File: src/rtl/dpram_arb_pkg.sv
// Shared types and default sizes for the port-A arbiter
// of the 64x18 dual-port RAM.
package dpram_arb_pkg;

  typedef enum logic [1:0] {
    OWN_NONE,
    OWN_0,
    OWN_1
  } owner_t;

  localparam int ARB_AW       = 6;
  localparam int ARB_DW       = 18;
  localparam int ARB_MAX_HOLD = 4;

endpackage

File: src/rtl/dpram_port_arbiter_rr_pick2.sv
// Two-way round-robin pick with an optional forced winner.
// Output grant is one-hot or zero.
module rr_pick2
  import dpram_arb_pkg::*;
(
  input  logic       req0,
  input  logic       req1,
  input  logic       last,
  input  logic       force_vld,
  input  logic       force_idx,
  output logic [1:0] gnt
);

  always_comb begin
    gnt = 2'b00;
    unique case (1'b1)
      force_vld:     gnt = force_idx ? 2'b10 : 2'b01;
      req0 && req1:  gnt = last ? 2'b01 : 2'b10;
      default:       gnt = {req1, req0};
    endcase
  end

endmodule

File: src/rtl/dpram_port_arbiter.sv
// Port-A arbiter/sequencer for the shared dual-port RAM.
// Optional bounded lock bursts enabled by ARB_LOCK_EN.
module dpram_port_arbiter
  import dpram_arb_pkg::*;
#(
  parameter int AW       = ARB_AW,
  parameter int DW       = ARB_DW,
  parameter int MAX_HOLD = ARB_MAX_HOLD
) (
  input  logic          clk,
  input  logic          rst,
  input  logic          req0,
  input  logic          we0,
  input  logic [AW-1:0] addr0,
  input  logic [DW-1:0] wdata0,
  input  logic          lock0,
  input  logic          req1,
  input  logic          we1,
  input  logic [AW-1:0] addr1,
  input  logic [DW-1:0] wdata1,
  input  logic          lock1,
  output logic          gnt0,
  output logic          gnt1,
  output logic          rvalid0,
  output logic          rvalid1,
  output logic [DW-1:0] rdata,
  output logic          ram_we,
  output logic [AW-1:0] ram_a,
  output logic [DW-1:0] ram_di,
  input  logic [DW-1:0] ram_spo
);

  logic       last;
  logic       force_vld;
  logic       force_idx;
  logic [1:0] pick;
  logic [1:0] gnt;
  logic       rv0_q;
  logic       rv1_q;

`ifdef ARB_LOCK_EN
  localparam int HW = $clog2(MAX_HOLD + 1);

  owner_t        owner;
  logic [HW-1:0] hold_cnt;
  logic          at_max;
  logic          keep0;
  logic          keep1;

  assign at_max = hold_cnt == HW'(MAX_HOLD);
  assign keep0  = (owner == OWN_0) && req0 && lock0
                  && !(at_max && req1);
  assign keep1  = (owner == OWN_1) && req1 && lock1
                  && !(at_max && req0);

  assign force_vld = keep0 | keep1;
  assign force_idx = keep1;

  // last still names the previous winner here
  always_ff @(posedge clk) begin
    if (rst) begin
      owner    <= OWN_NONE;
      hold_cnt <= '0;
    end else if (gnt[0]) begin
      owner    <= lock0 ? OWN_0 : OWN_NONE;
      hold_cnt <= (!last) ? (at_max ? hold_cnt : hold_cnt + 1'b1)
                          : HW'(1);
    end else if (gnt[1]) begin
      owner    <= lock1 ? OWN_1 : OWN_NONE;
      hold_cnt <= last ? (at_max ? hold_cnt : hold_cnt + 1'b1)
                       : HW'(1);
    end else begin
      owner    <= OWN_NONE;
      hold_cnt <= '0;
    end
  end
`else
  logic unused_lock;

  assign unused_lock = lock0 ^ lock1 ^ (MAX_HOLD > 0);
  assign force_vld   = 1'b0;
  assign force_idx   = 1'b0;
`endif

  rr_pick2 u_pick (
    .req0      (req0),
    .req1      (req1),
    .last      (last),
    .force_vld (force_vld),
    .force_idx (force_idx),
    .gnt       (pick)
  );

  assign gnt  = rst ? 2'b00 : pick;
  assign gnt0 = gnt[0];
  assign gnt1 = gnt[1];

  always_comb begin
    ram_we = 1'b0;
    ram_a  = '0;
    ram_di = '0;
    unique case (1'b1)
      gnt[0]: begin
        ram_we = we0;
        ram_a  = addr0;
        ram_di = wdata0;
      end
      gnt[1]: begin
        ram_we = we1;
        ram_a  = addr1;
        ram_di = wdata1;
      end
      default: ;
    endcase
  end

  always_ff @(posedge clk) begin
    if (rst) begin
      last  <= 1'b1;
      rv0_q <= 1'b0;
      rv1_q <= 1'b0;
    end else begin
      if (gnt[0] || gnt[1])
        last <= gnt[1];
      rv0_q <= gnt[0] & ~we0;
      rv1_q <= gnt[1] & ~we1;
    end
  end

  // a read granted just before reset must not surface during it
  assign rvalid0 = rv0_q & ~rst;
  assign rvalid1 = rv1_q & ~rst;
  assign rdata   = ram_spo;

endmodule

File: config.mk
export PLATFORM = ihp-sg13g2
export DESIGN_NAME = dpram_port_arbiter
export DESIGN_NICKNAME = d
export VERILOG_FILES = /design/src/rtl/dpram_arb_pkg.sv /design/src/rtl/dpram_port_arbiter_rr_pick2.sv /design/src/rtl/dpram_port_arbiter.sv
export SDC_FILE = /design/constraint.sdc
export NUM_CORES = 1
export LEC_CHECK = 0
export BUFFER_PORTS_ARGS = -buffer_cell sg13g2_buf_4
export CORE_AREA = 25 25 88 91
export DETAILED_ROUTE_END_ITERATION = 6
export DIE_AREA = 0 0 113 116
export PLACE_DENSITY = 0.83
export SYNTH_ARGS = -nofsm -noshare
export SYNTH_HDL_FRONTEND = slang
export SYNTH_HIERARCHICAL = 1
export SYNTH_SLANG_ARGS = --single-unit
File: constraint.sdc
create_clock -name clk -period 2 [get_ports clk]
set_clock_uncertainty 0.05 [all_clocks]
set_input_delay 0.2 -clock clk [delete_from_list [all_inputs] [get_ports clk]]
set_output_delay 0.2 -clock clk [all_outputs]
set_load 0.05 [all_outputs]
# After elaboration in Yosys (flattened, before gate mapping)
# Cells that the tools add are included.
[word_totals]
register_bits = 3
out_inout_bits = 47
wordCells = 18
[classes]
mux = 6
bitwise_logic = 7
n_reduce_logical = 2
[ops]
columns = ["cell", "n"]
rows = [
  ["$pmux W18 S2", 1],
  ["$pmux W6 S2", 1],
  ["$mux W2", 3],
  ["$and A1 B1 Y1", 4],
  ["$not A1 Y1", 3],
  ["$pmux W1 S2", 1],
  ["$logic_and A1 B1 Y1", 1],
  ["$logic_or A1 B1 Y1", 1],
]

# Logic depth before layout (Yosys ltp)
# Gate-level depths: netlist of the first run.
[logic_depth]
depth_word = 4
ltp_mapped = 7
mapped_depth_nobuf = 5

# By module
# The synthesis of the first run kept the hierarchy.
[modules_own_cells]
columns = ["module", "instances", "cells_per_inst", "area_each_um2"]
rows = [
  ["dpram_port_arbiter", 1, 91, 1065.9],
  ["rr_pick2", 1, 8, 78.0],
]

# Worst setup path before layout of the first run
# No wires, ideal clock.
[synth_path]
path_type = "input to output"
from = "input req0"
to = "output ram_di[10]"
arrival_time_ns = 1.086
path_slack_ns = 0.664
path_stages = 6
path_cell_list = "mux2_1 -> o21ai_1 -> buf_16 -> buf_8 -> a22oi_1 -> nor2_1"
[synth_via]
elab_chain_cells = 4
[synth_lines]
columns = ["element", "line_no", "rtl"]
rows = [
  ["start, declared", "dpram_port_arbiter.sv:12", "input logic req0,"],
  ["$logic_and A1 B1 Y1", "dpram_port_arbiter_rr_pick2.sv:18", "req0 && req1: gnt = last ? 2'b01 : 2'b10;"],
  ["$mux W2", "dpram_port_arbiter_rr_pick2.sv:16", "unique case (1'b1)"],
  ["net pick[1]", "dpram_port_arbiter.sv:36", "logic [1:0] pick;"],
  ["$mux W2", "dpram_port_arbiter.sv:94", "assign gnt = rst ? 2'b00 : pick;"],
  ["$pmux W18 S2", "dpram_port_arbiter.sv:102", "unique case (1'b1)"],
  ["end, declared", "dpram_port_arbiter.sv:29", "output logic [DW-1:0] ram_di,"],
]
# The timed path passes the listed nets, and every way through them passes these cells.

# Worst setup path after layout of the first run
[layout_path]
from = "register last"
to = "output ram_di[4]"
[layout_via]
elab_chain_cells = 4
[layout_lines]
columns = ["element", "line_no", "rtl"]
rows = [
  ["start, declared", "dpram_port_arbiter.sv:33", "logic last;"],
  ["start signal, assigned", "dpram_port_arbiter.sv:124", "last <= gnt[1];"],
  ["$mux W2", "dpram_port_arbiter_rr_pick2.sv:18", ""],
  ["$mux W2", "dpram_port_arbiter_rr_pick2.sv:16", ""],
  ["net pick[1]", "dpram_port_arbiter.sv:36", ""],
  ["$mux W2", "dpram_port_arbiter.sv:94", ""],
  ["$pmux W18 S2", "dpram_port_arbiter.sv:102", ""],
]
# The timed path passes the listed nets, and every way through them passes these cells.

==> results of run 1 <==
==> synth_stat cells <==
library cell,n
nor2b_1,5
a22oi_1,25
buf_4,2
dfrbpq_1,3
a21o_1,1
mux2_1,1
buf_8,5
tiehi,1
nor2b_2,2
nor2_1,26
inv_1,2
buf_16,2
buf_1,18
nand2_1,2
tielo,1
o21ai_1,3
==> cell type report <==
| class | instances | area share (%) |
|---|---|---|
| Clock buffer | 3 | 1.27 |
| Clock inverter | 1 | 0.254 |
| Inverter | 2 | 0.509 |
| Multi-Input combinational cell | 65 | 28.2 |
| Sequential cell | 3 | 6.87 |
| Tie cell | 9 | 3.05 |
| Timing Repair Buffer | 94 | 59.8 |
==> kinds of logic after synthesis <==
group / synth area share [%]
AOI/OAI and AO/OA: 27.2
buffers and inverters: 33.1
DFF: 12.8
muxes: 1.59
other: 1.27
and+or+nand+nor: 24.0
==> power by group through the flow <==
stage                     combinational, W  clock [W]  sequential, W
after detailed placement          0.000243          0      0.0000851
after global routing              0.000256  0.0000552      0.0000845
after floorplan                   0.000187          0      0.0000846
final                             0.000243  0.0000493      0.0000843
after CTS                         0.000243  0.0000498      0.0000844
after global placement            0.000236          0      0.0000849
==> metrics by stage <==
stage / power, W / setup WS (ns) / instance area (µm²) / hold slack (ns)
finish: 0.000376 / 0.386 / 2140 / 0.145
detailed placement: 0.000328 / 0.441 / 2110 / 0.273
global placement: 0.000321 / 0.519 / 2110 / 0.257
global route: 0.000396 / 0.271 / 2140 / 0.135
floorplan: 0.000272 / 0.664 / 1200 / 0.203
CTS: 0.000378 / 0.364 / 2140 / 0.144
==> path summary, 6_finish.rpt <==
| kind | depth (start not counted) | startpoint | end |
|---|---|---|---|
| max | 7 | last | ram_di[4] |
| min | 2 | we1 | rv1_q |
| max reg2reg | 5 | last | rv1_q |
| min reg2reg | 2 | last | last |
==> metal layers <==
| metal | track usage, % | share of wire [%] | vias up |
|---|---|---|---|
| Metal2 | 13.5 | 50 | 390 |
| Metal5 | 0 | 0 | - |
| Metal1 | - | - | 471 |
| Metal4 | 0.0352 | 0.50 | 0 |
| Metal3 | 9.99 | 49 | 10 |
==> registers in the layout, indices dropped and copies added (netlist names) <==
name	flops
last	1
rv0_q	1
rv1_q	1
==> cell usage in the layout, fill, tap and decap left out <==
master    count
a22oi_1      25
tielo         6
mux2_1        1
a21o_1        1
dfrbpq_1      3
nor2b_2       2
buf_1        11
o21ai_1       3
nand2_1       2
buf_4        82
nor2b_1       5
buf_2         4
nor2_1       26
inv_1         3
tiehi         3
==> results.md, run 1 <==
* Run status: completed
* Largest net degree at the start of global routing at 9
* Gate family responsible for the most delay along the worst path: buffers and inverters
* Cell count after placement at 173
* Placer Congestion at 0.601
* Summed instance area of the synthesized netlist at 1140 µm²
* Initial cell density of the core at 28.6%
* Number of top-level pins at 121
* Sequential cell fraction of total power at 22.4%
* Register clock-pin slew on the reported worst setup and hold paths at 0.03 ns
* Final ANT Viol Nets at 0
* Per-instance average area after synthesis at 11.6 µm²
* Number of CTS-inserted buffers at 3
* Area leader, netlist: a22oi_1
* Worst slew margin relative to its limit at 91.5%
* Slew at the pin closest to its max-slew limit at 0.213 ns
* Power share of the clock group at 13.1%
* Total gr overflow at 0
* Overall fraction of global-route tracks in use at 5.80%
* Number of warning messages in the yosys log at 4
* Number of gates resized after CTS at 0
* Post-synthesis cell type count at 16
* Final number of hold-violating endpoints at 0
* WS Path Type: flip-flop to output pin
* Die H at 116 µm
* Net count, final at 252
* Critical Path, Cell by Cell: mux2_1 > o21ai_1 > buf_2 > buf_1 > a22oi_1 > nor2_1 > buf_4
* Horiz. Die Dim at 113 µm
* Setup fix buffers added after clock tree synthesis at 0
* Peak supply drop at 0.00100 V
* Area of all sequential standard cells at 147 µm²
* Well-tap cell count at 0
* Register-to-register setup slack at 0.91 ns
* TritonCTS sink count at 3
* Number of inserted filler cells in the final layout at 235
* Logic pwr share at 64.5%
* Area contributors post-synth: a22oi_1 (24%), nor2_1 (16%), dfrbpq_1 (13%), buf_1 (11%), buf_8 (10%)
* Sw power at 0.000150 W
* Critical path data required time at 1.75 ns
* Proportion of netlist area held by the largest area contributor at 23.7%
* Critical-path maximum fanout at 8
* Final count of pins violating max slew at 0
* Aggregate routed wire length at 5630 µm
* Routed length per placed instance at 31.8 µm
* Clock tree root buffer cell: buf_2
* Quantity of I/O buffers inserted on ports at 82
* Number of storage elements in the synthesis netlist at 3
* Setup TNS Final at 0 ns
* Cell-internal power at 0.000226 W
* Longest individual stage delay on the worst path at 0.19 ns
* Synthesis-to-layout area growth at 86.8%
* Global-route wire length before repair at 7800 µm
* Number of buffer and inverter stages on the critical path at 3
* Sequential share of the synthesized area at 12.8%
* Number of hold buffers added after CTS at 0
* Remaining DRCs at 0
* Signal arrival time at the worst endpoint at 1.36 ns
* Nature of the critical path startpoint: flip-flop
* Deepest level of the CTS H-tree at 1
* Fraction of layout cells with a size suffix above 1 at 49.7%
* Mean number of vias per cell at 4.92
* Clock latency at the later pin of the worst-skew pair at 0.13 ns
* Die ar. at 13100 µm²
* Initial antenna violation count at 0
* Kind of path behind the tightest hold check: primary input to flip-flop
* Shortest period the worst path allows at 1.61 ns
* Pins over their fanout limit at 0
* Total inserted antenna cells at 0
* DR iter-0 viols at 37
* RSZ-0062 raised after global routing: false
* Critical path endpoint category: output pin
* Cells after synthesis at 99
* Share of the cycle needed by the critical path after routing at 80.7%
* Clock buffer depth at 2
* Sw frac at 39.9%
* Setup violations, final at 0
* Standby leakage power at 140 nW
* Drt pass-1 iters at 4
* DRT Metal2 WL at 2820 µm
* Placeable Area at 4010 µm²
* Maximum clock frequency at 620 MHz
* Clock tree from TritonCTS: built
* Max_cap viols at 0
* Metal3 wire len at 2780 µm
* Overall via count from detail_route at 871
* Site Rows at 17
* Number of global-route vias before repair at 925
* Placed wire-length estimate at 5140 µm
* Cell Pwr Density at 176 nW/µm²
* Core utilization of the finished layout at 53.3%
* Multi-input logic area at 604 µm²
* Number of non-filler instances in the completed layout at 177
* CP max stage cell: dfrbpq_1
* Wire length on Metal4 at 28 µm
Note: power is estimated with default switching activity, not from simulation.
==> inputs of run 2 (changes only) <==
==> constraint.sdc (replaced) <==
create_clock -name clk -period 1.6 [get_ports clk]
set_clock_uncertainty 0.05 [all_clocks]
set_input_delay 0.16 -clock clk [delete_from_list [all_inputs] [get_ports clk]]
set_output_delay 0.16 -clock clk [all_outputs]
set_load 0.05 [all_outputs]
==> run 2 against run 1 <==
Effect of this change: sequential share of layout area is essentially flat; count of clock-buffer cells in the layout is the same; critical endpoint is now ram_di[7]; wire length decreased by 3.9%; critical path type unchanged; final area rose by 0.34%; worst hold slack got worse by 0.030 ns; largest power group unchanged; utilization up 0.18 points; combinational power grew 24%; die area stayed put.
==> results.md, run 2 (synthesis results as in run 1) <==
* Clock buffer depth at 2 (unchanged)
* Well-tap cell count at 0 (unchanged)
* DR iter-0 viols at 29 (was 37)
* Overall fraction of global-route tracks in use at 5.66% (was 5.80%)
* Placed wire-length estimate at 4990 µm (was 5140 µm)
* Minimum hold slack at 0.115 ns (was 0.145 ns)
* Remaining DRCs at 0 (unchanged)
* Power share of the clock group at 12.9% (was 13.1%)
* Most used cells in the layout excluding fill and tap cells: buf_4 (82), nor2_1 (26), a22oi_1 (25), buf_1 (12), tielo (6) (was buf_4 (82), nor2_1 (26), a22oi_1 (25), buf_1 (11), tielo (6))
* Final ANT Viol Nets at 0 (unchanged)
* Register clock-pin slew on the reported worst setup and hold paths at 0.03 ns (about the same)
* Placer Congestion at 0.607 (was 0.601)
* Sw frac at 39.5% (was 39.9%)
* Final number of hold-violating endpoints at 0 (unchanged)
* Total gr overflow at 0 (unchanged)
* Setup TNS Final at 0 ns (unchanged)
* Shortest period the worst path allows at 1.48 ns
* Overall via count from detail_route at 867 (was 871)
* Sw power at 0.000185 W (was 0.000150 W)
* WS Path Type: flip-flop to output pin (unchanged)
* Total inserted antenna cells at 0 (unchanged)
* Cell Pwr Density at 218 nW/µm² (was 176 nW/µm²)
* Die ar. at 13100 µm² (unchanged)
* Critical path endpoint category: output pin (unchanged)
* Net count, final at 253 (was 252)
* Fin worst setup slack at 0.116 ns (was 0.386 ns)
* Pins over their fanout limit at 0 (unchanged)
* Deepest level of the CTS H-tree at 1 (unchanged)
* Logic pwr share at 64.6% (was 64.5%)
* Kind of path behind the tightest hold check: primary input to flip-flop (unchanged)
* Global-route wire length before repair at 7700 µm (was 7800 µm)
* Critical path data required time at 1.39 ns (was 1.75 ns)
* Clock latency at the later pin of the worst-skew pair at 0.13 ns (about the same)
* Quantity of I/O buffers inserted on ports at 82 (unchanged)
* TritonCTS sink count at 3 (unchanged)
* Fraction of layout cells with a size suffix above 1 at 49.4% (was 49.7%)
* Sequential cell fraction of total power at 22.5% (was 22.4%)
* Aggregate routed wire length at 5410 µm (was 5630 µm)
* Number of hold buffers added after CTS at 0 (unchanged)
* Placeable Area at 4010 µm² (unchanged)
* Drt pass-1 iters at 3 (was 4)
* Horiz. Die Dim at 113 µm (unchanged)
* Core utilization of the finished layout at 53.5% (was 53.3%)
* Number of gates resized after CTS at 0 (unchanged)
* Nature of the critical path startpoint: flip-flop (unchanged)
* Number of top-level pins at 121 (unchanged)
* Cell-internal power at 0.000283 W (was 0.000226 W)
* Commonest non-fill, non-tap cell in the layout: buf_4 (unchanged)
* Setup fix buffers added after clock tree synthesis at 0 (unchanged)
* Largest registers ranked by flip-flop count: last: 1 flops, rv0_q: 1 flops, rv1_q: 1 flops (unchanged)
* Standby leakage power at 137 nW (was 140 nW)
* Initial antenna violation count at 0 (unchanged)
* Clock tree from TritonCTS: built (unchanged)
* Die H at 116 µm (unchanged)
* Final count of pins violating max slew at 0 (unchanged)
* Share of the cycle needed by the critical path after routing at 92.8%
* Slew at the pin closest to its max-slew limit at 0.164 ns (was 0.213 ns)
* Number of CTS-inserted buffers at 3 (unchanged)
* RSZ-0062 raised after global routing: false (unchanged)
* Critical-path maximum fanout at 8 (unchanged)
* Initial cell density of the core at 28.6% (unchanged)
* Worst slew margin relative to its limit at 93.5% (was 91.5%)
* Peak supply drop at 0.00142 V (was 0.00100 V)
* Worst slack, placed at 0.222 ns (was 0.441 ns)
* Max_cap viols at 0 (unchanged)
* Routed length per placed instance at 30.4 µm (was 31.8 µm)
* Clock tree root buffer cell: buf_2 (unchanged)
* Maximum clock frequency at 674 MHz
* Signal arrival time at the worst endpoint at 1.27 ns (was 1.36 ns)
* Mean number of vias per cell at 4.87 (was 4.92)
* Largest net degree at the start of global routing at 9 (unchanged)
* Site Rows at 17 (unchanged)
* Number of global-route vias before repair at 981 (was 925)
* Run status: completed (unchanged)
* Setup violations, final at 0 (unchanged)
* Synthesis-to-layout area growth at 87.5% (was 86.8%)
==> run 2: changes by cell type in the layout (fill, tap and decap cells not counted) <==
cell   previous run  this run
buf_1            11        12
==> run 2: final timing paths <==
path | to | start | slack [ns] | cells past startpoint
hold / removal | rv0_q | we0 | 0.11 | 2
hold reg to reg | last | last | 0.28 | 2
setup reg to reg | rv1_q | last | 0.58 | 5
setup / recovery | ram_di[7] | last | 0.12 | 7
==> run 2: stage by stage <==
stage / power, W / instances / cell area [µm²]
finish: 0.000468 / 178 / 2150
floorplan: 0.000340 / 106 / 1200
global route: 0.000492 / 178 / 2150
CTS: 0.000470 / 178 / 2150
global placement: 0.000403 / 174 / 2110
detailed placement: 0.000409 / 174 / 2110
==> run 2: final cells by class <==
| type | count | area [µm²] |
|---|---|---|
| Clock buffer | 3 | 27.2 |
| Inverter | 2 | 10.9 |
| Clock inverter | 1 | 5.44 |
| Sequential cell | 3 | 147 |
| Tie cell | 9 | 65.3 |
| Timing Repair Buffer | 95 | 1290 |
| Fill cell | 242 | 1860 |
| Multi-Input combinational cell | 65 | 604 |
==> run 2: power groups by stage <==
stage	clock (W)	sequential, W	combinational [W]
6_report	0.0000604	0.000105	0.000302
5_1_grt	0.0000662	0.000106	0.000320
3_3_place_gp	0	0.000106	0.000297
2_1_floorplan	0	0.000106	0.000234
3_5_place_dp	0	0.000106	0.000302
4_1_cts	0.0000618	0.000106	0.000303
==> run 2: worst max-delay path, cell delays in order, from the launching register on <==
cell	delay [ns]
dfrbpq_1	0.19
mux2_1	0.12
o21ai_1	0.12
buf_2	0.16
buf_1	0.18
a22oi_1	0.12
nor2_1	0.09
buf_4	0.15
==> run 2: metal layers <==
layer   routed length [µm]  global-route usage (%)  up-vias  share of wire (%)
Metal5                   0                       0        -                  0
Metal4                   8                  0.0352        0               0.15
Metal3                2750                    10.2        2                 51
Metal2                2640                    12.6      387                 49
Metal1                   -                       -      478                  -
==> inputs of run 3 (changes only) <==
--- a/config.mk
+++ b/config.mk
@@ -6,9 +6,9 @@
 export NUM_CORES = 1
 export LEC_CHECK = 0
 export BUFFER_PORTS_ARGS = -buffer_cell sg13g2_buf_4
-export CORE_AREA = 25 25 88 91
+export CORE_AREA = 18 18 81 84
 export DETAILED_ROUTE_END_ITERATION = 6
-export DIE_AREA = 0 0 113 116
+export DIE_AREA = 0 0 99 102
 export PLACE_DENSITY = 0.83
 export SYNTH_ARGS = -nofsm -noshare
 export SYNTH_HDL_FRONTEND = slang
==> run 3 against run 2 <==
Effect of this change: utilization hardly changed; critical path type unchanged; final area barely moved; largest cell class unchanged; largest power group unchanged; combinational power about the same; final cell count down 1.1%; sequential cell count unchanged; fmax is 1.9% higher; global-route usage is 0.96 points higher.
==> results.md, run 3 (synthesis results as in run 1) <==
* Clock tree from TritonCTS: built (unchanged)
* Quantity of I/O buffers inserted on ports at 82 (unchanged)
* Maximum clock frequency at 686 MHz (was 674 MHz)
* Initial cell density of the core at 28.6% (unchanged)
* Power Total at 0.000471 W (was 0.000468 W)
* Number of CTS-inserted buffers at 3 (unchanged)
* Worst hold start: we1 (was we0)
* Synthesis-to-layout area growth at 87.6% (was 87.5%)
* Commonest non-fill, non-tap cell in the layout: buf_4 (unchanged)
* Register-to-register setup slack at 0.43 ns (was 0.58 ns)
* Max_cap viols at 0 (unchanged)
* Pins over their fanout limit at 0 (unchanged)
* Aggregate routed wire length at 4930 µm (was 5410 µm)
* Critical-path maximum fanout at 8 (unchanged)
* Shortest period the worst path allows at 1.46 ns (was 1.48 ns)
* Number of hold buffers added after CTS at 0 (unchanged)
* Total inserted antenna cells at 0 (unchanged)
* Kind of path behind the tightest hold check: primary input to flip-flop (unchanged)
* Startpoint of the most critical register-to-register path: last (unchanged)
* Placeable Area at 4010 µm² (unchanged)
* Minimum hold slack at 0.0979 ns (was 0.115 ns)
* Final number of hold-violating endpoints at 0 (unchanged)
* Setup violations, final at 0 (unchanged)
* WS Path Type: flip-flop to output pin (unchanged)
* Final count of pins violating max slew at 0 (unchanged)
* Drt pass-1 iters at 4 (was 3)
* Signal arrival time at the worst endpoint at 1.25 ns (was 1.27 ns)
* Deepest level of the CTS H-tree at 1 (unchanged)
* Horiz. Die Dim at 99 µm (was 113 µm)
* Peak supply drop at 0.000891 V (was 0.00142 V)
* Most used cells in the layout excluding fill and tap cells: buf_4 (82), nor2_1 (26), a22oi_1 (25), buf_1 (9), tielo (6) (was buf_4 (82), nor2_1 (26), a22oi_1 (25), buf_1 (12), tielo (6))
* Overall fraction of global-route tracks in use at 6.62% (was 5.66%)
* Cell-internal power at 0.000285 W (was 0.000283 W)
* Setup TNS Final at 0 ns (unchanged)
* Number of gates resized after CTS at 0 (unchanged)
* TritonCTS sink count at 3 (unchanged)
* Sequential cell fraction of total power at 22.4% (was 22.5%)
* Slew at the pin closest to its max-slew limit at 0.165 ns (was 0.164 ns)
* Mean number of vias per cell at 4.81 (was 4.87)
* Critical Path, Cell by Cell: mux2_1 > o21ai_1 > buf_1 > buf_2 > a22oi_1 > nor2_1 > buf_4 (was mux2_1 > o21ai_1 > buf_2 > buf_1 > a22oi_1 > nor2_1 > buf_4)
* Die ar. at 10100 µm² (was 13100 µm²)
* Worst slew margin relative to its limit at 93.4% (was 93.5%)
* Routed length per placed instance at 28.0 µm (was 30.4 µm)
* Placed wire-length estimate at 4550 µm (was 4990 µm)
* Core utilization of the finished layout at 53.6% (was 53.5%)
* Launch point of the worst path: last (unchanged)
* Critical path endpoint category: output pin (unchanged)
* Standby leakage power at 138 nW (was 137 nW)
* Final design area excluding fillers at 2150 µm² (about the same)
* Site Rows at 17 (unchanged)
* RSZ-0062 raised after global routing: false (unchanged)
* Area post-placement at 2120 µm² (was 2110 µm²)
* Power share of the clock group at 13.3% (was 12.9%)
* Longest individual stage delay on the worst path at 0.19 ns (about the same)
* Net count, final at 251 (was 253)
* Clock latency at the later pin of the worst-skew pair at 0.13 ns (about the same)
* Logic pwr share at 64.4% (was 64.6%)
* Fraction of layout cells with a size suffix above 1 at 50.6% (was 49.4%)
* Die H at 102 µm (was 116 µm)
* Nature of the critical path startpoint: flip-flop (unchanged)
* Sw frac at 39.5% (about the same)
* Well-tap cell count at 0 (unchanged)
* Register clock-pin slew on the reported worst setup and hold paths at 0.03 ns (about the same)
* Share of the cycle needed by the critical path after routing at 91.0% (was 92.8%)
* Run status: completed (unchanged)
* Largest net degree at the start of global routing at 9 (unchanged)
* Remaining DRCs at 0 (unchanged)
* Total gr overflow at 0 (unchanged)
* DR iter-0 viols at 53 (was 29)
* Largest registers ranked by flip-flop count: last: 1 flops, rv0_q: 1 flops, rv1_q: 1 flops (unchanged)
* Critical path data required time at 1.39 ns (about the same)
* Number of top-level pins at 121 (unchanged)
* Cell Pwr Density at 219 nW/µm² (was 218 nW/µm²)
* Clock buffer depth at 2 (unchanged)
* Global-route wire length before repair at 7030 µm (was 7700 µm)
* Sw power at 0.000186 W (was 0.000185 W)
* Final ANT Viol Nets at 0 (unchanged)
* Setup fix buffers added after clock tree synthesis at 0 (unchanged)
* Initial antenna violation count at 0 (unchanged)
* Overall via count from detail_route at 846 (was 867)
* Number of global-route vias before repair at 898 (was 981)
* CP max stage cell: dfrbpq_1 (unchanged)
* Clock tree root buffer cell: buf_2 (unchanged)
* Placer Congestion at 0.622 (was 0.607)
[run 3: changes by cell type in the layout (fill, tap and decap cells not counted)]
| cell | change |
|---|---|
| buf_1 | -3 |
| buf_8 | +1 |
[run 3: power by group through the flow]
stage | logic, W | clock network, W | registers (W)
after floorplan | 0.000234 | 0 | 0.000106
after global placement | 0.000297 | 0 | 0.000106
after detailed placement | 0.000304 | 0 | 0.000106
after CTS | 0.000305 | 0.0000636 | 0.000105
after global routing | 0.000321 | 0.0000681 | 0.000106
final | 0.000304 | 0.0000625 | 0.000105
[run 3: per-layer routing]
layer   GRT usage, %  wire, µm
Metal2          17.2      2610
Metal3          9.92      2210
Metal5             0         0
Metal4        0.0940       119
[run 3: layout make-up]
class                      count  area [µm²]
timing repair buffer          93        1290
multi-input combinational     65         604
clock inverter                 1        5.44
inverter                       2        10.9
clock buffer                   3        27.2
sequential                     3         147
tie                            9        65.3
fill                         240        1860
[run 3: worst paths after layout]
| path | depth (start not counted) | to |
|---|---|---|
| hold reg to reg | 2 | last |
| hold / removal | 2 | rv1_q |
| setup reg to reg | 6 | rv1_q |
| setup / recovery | 7 | ram_di[0] |
[run 3: critical path: cells and delay by family, from the launching register on]
family / cells / cell delay [ns]
buf+inv: 3 / 0.47
compound gates: 2 / 0.25
mux: 1 / 0.13
simple gates: 1 / 0.09
flops: 1 / 0.19
[run 3: per-stage QoR]
| stage | setup slack [ns] | std cells |
|---|---|---|
| finish | 0.143 | 176 |
| CTS | 0.134 | 176 |
| global route | 0.0288 | 176 |
| floorplan | 0.337 | 106 |
| detailed placement | 0.247 | 172 |
| global placement | 0.278 | 172 |
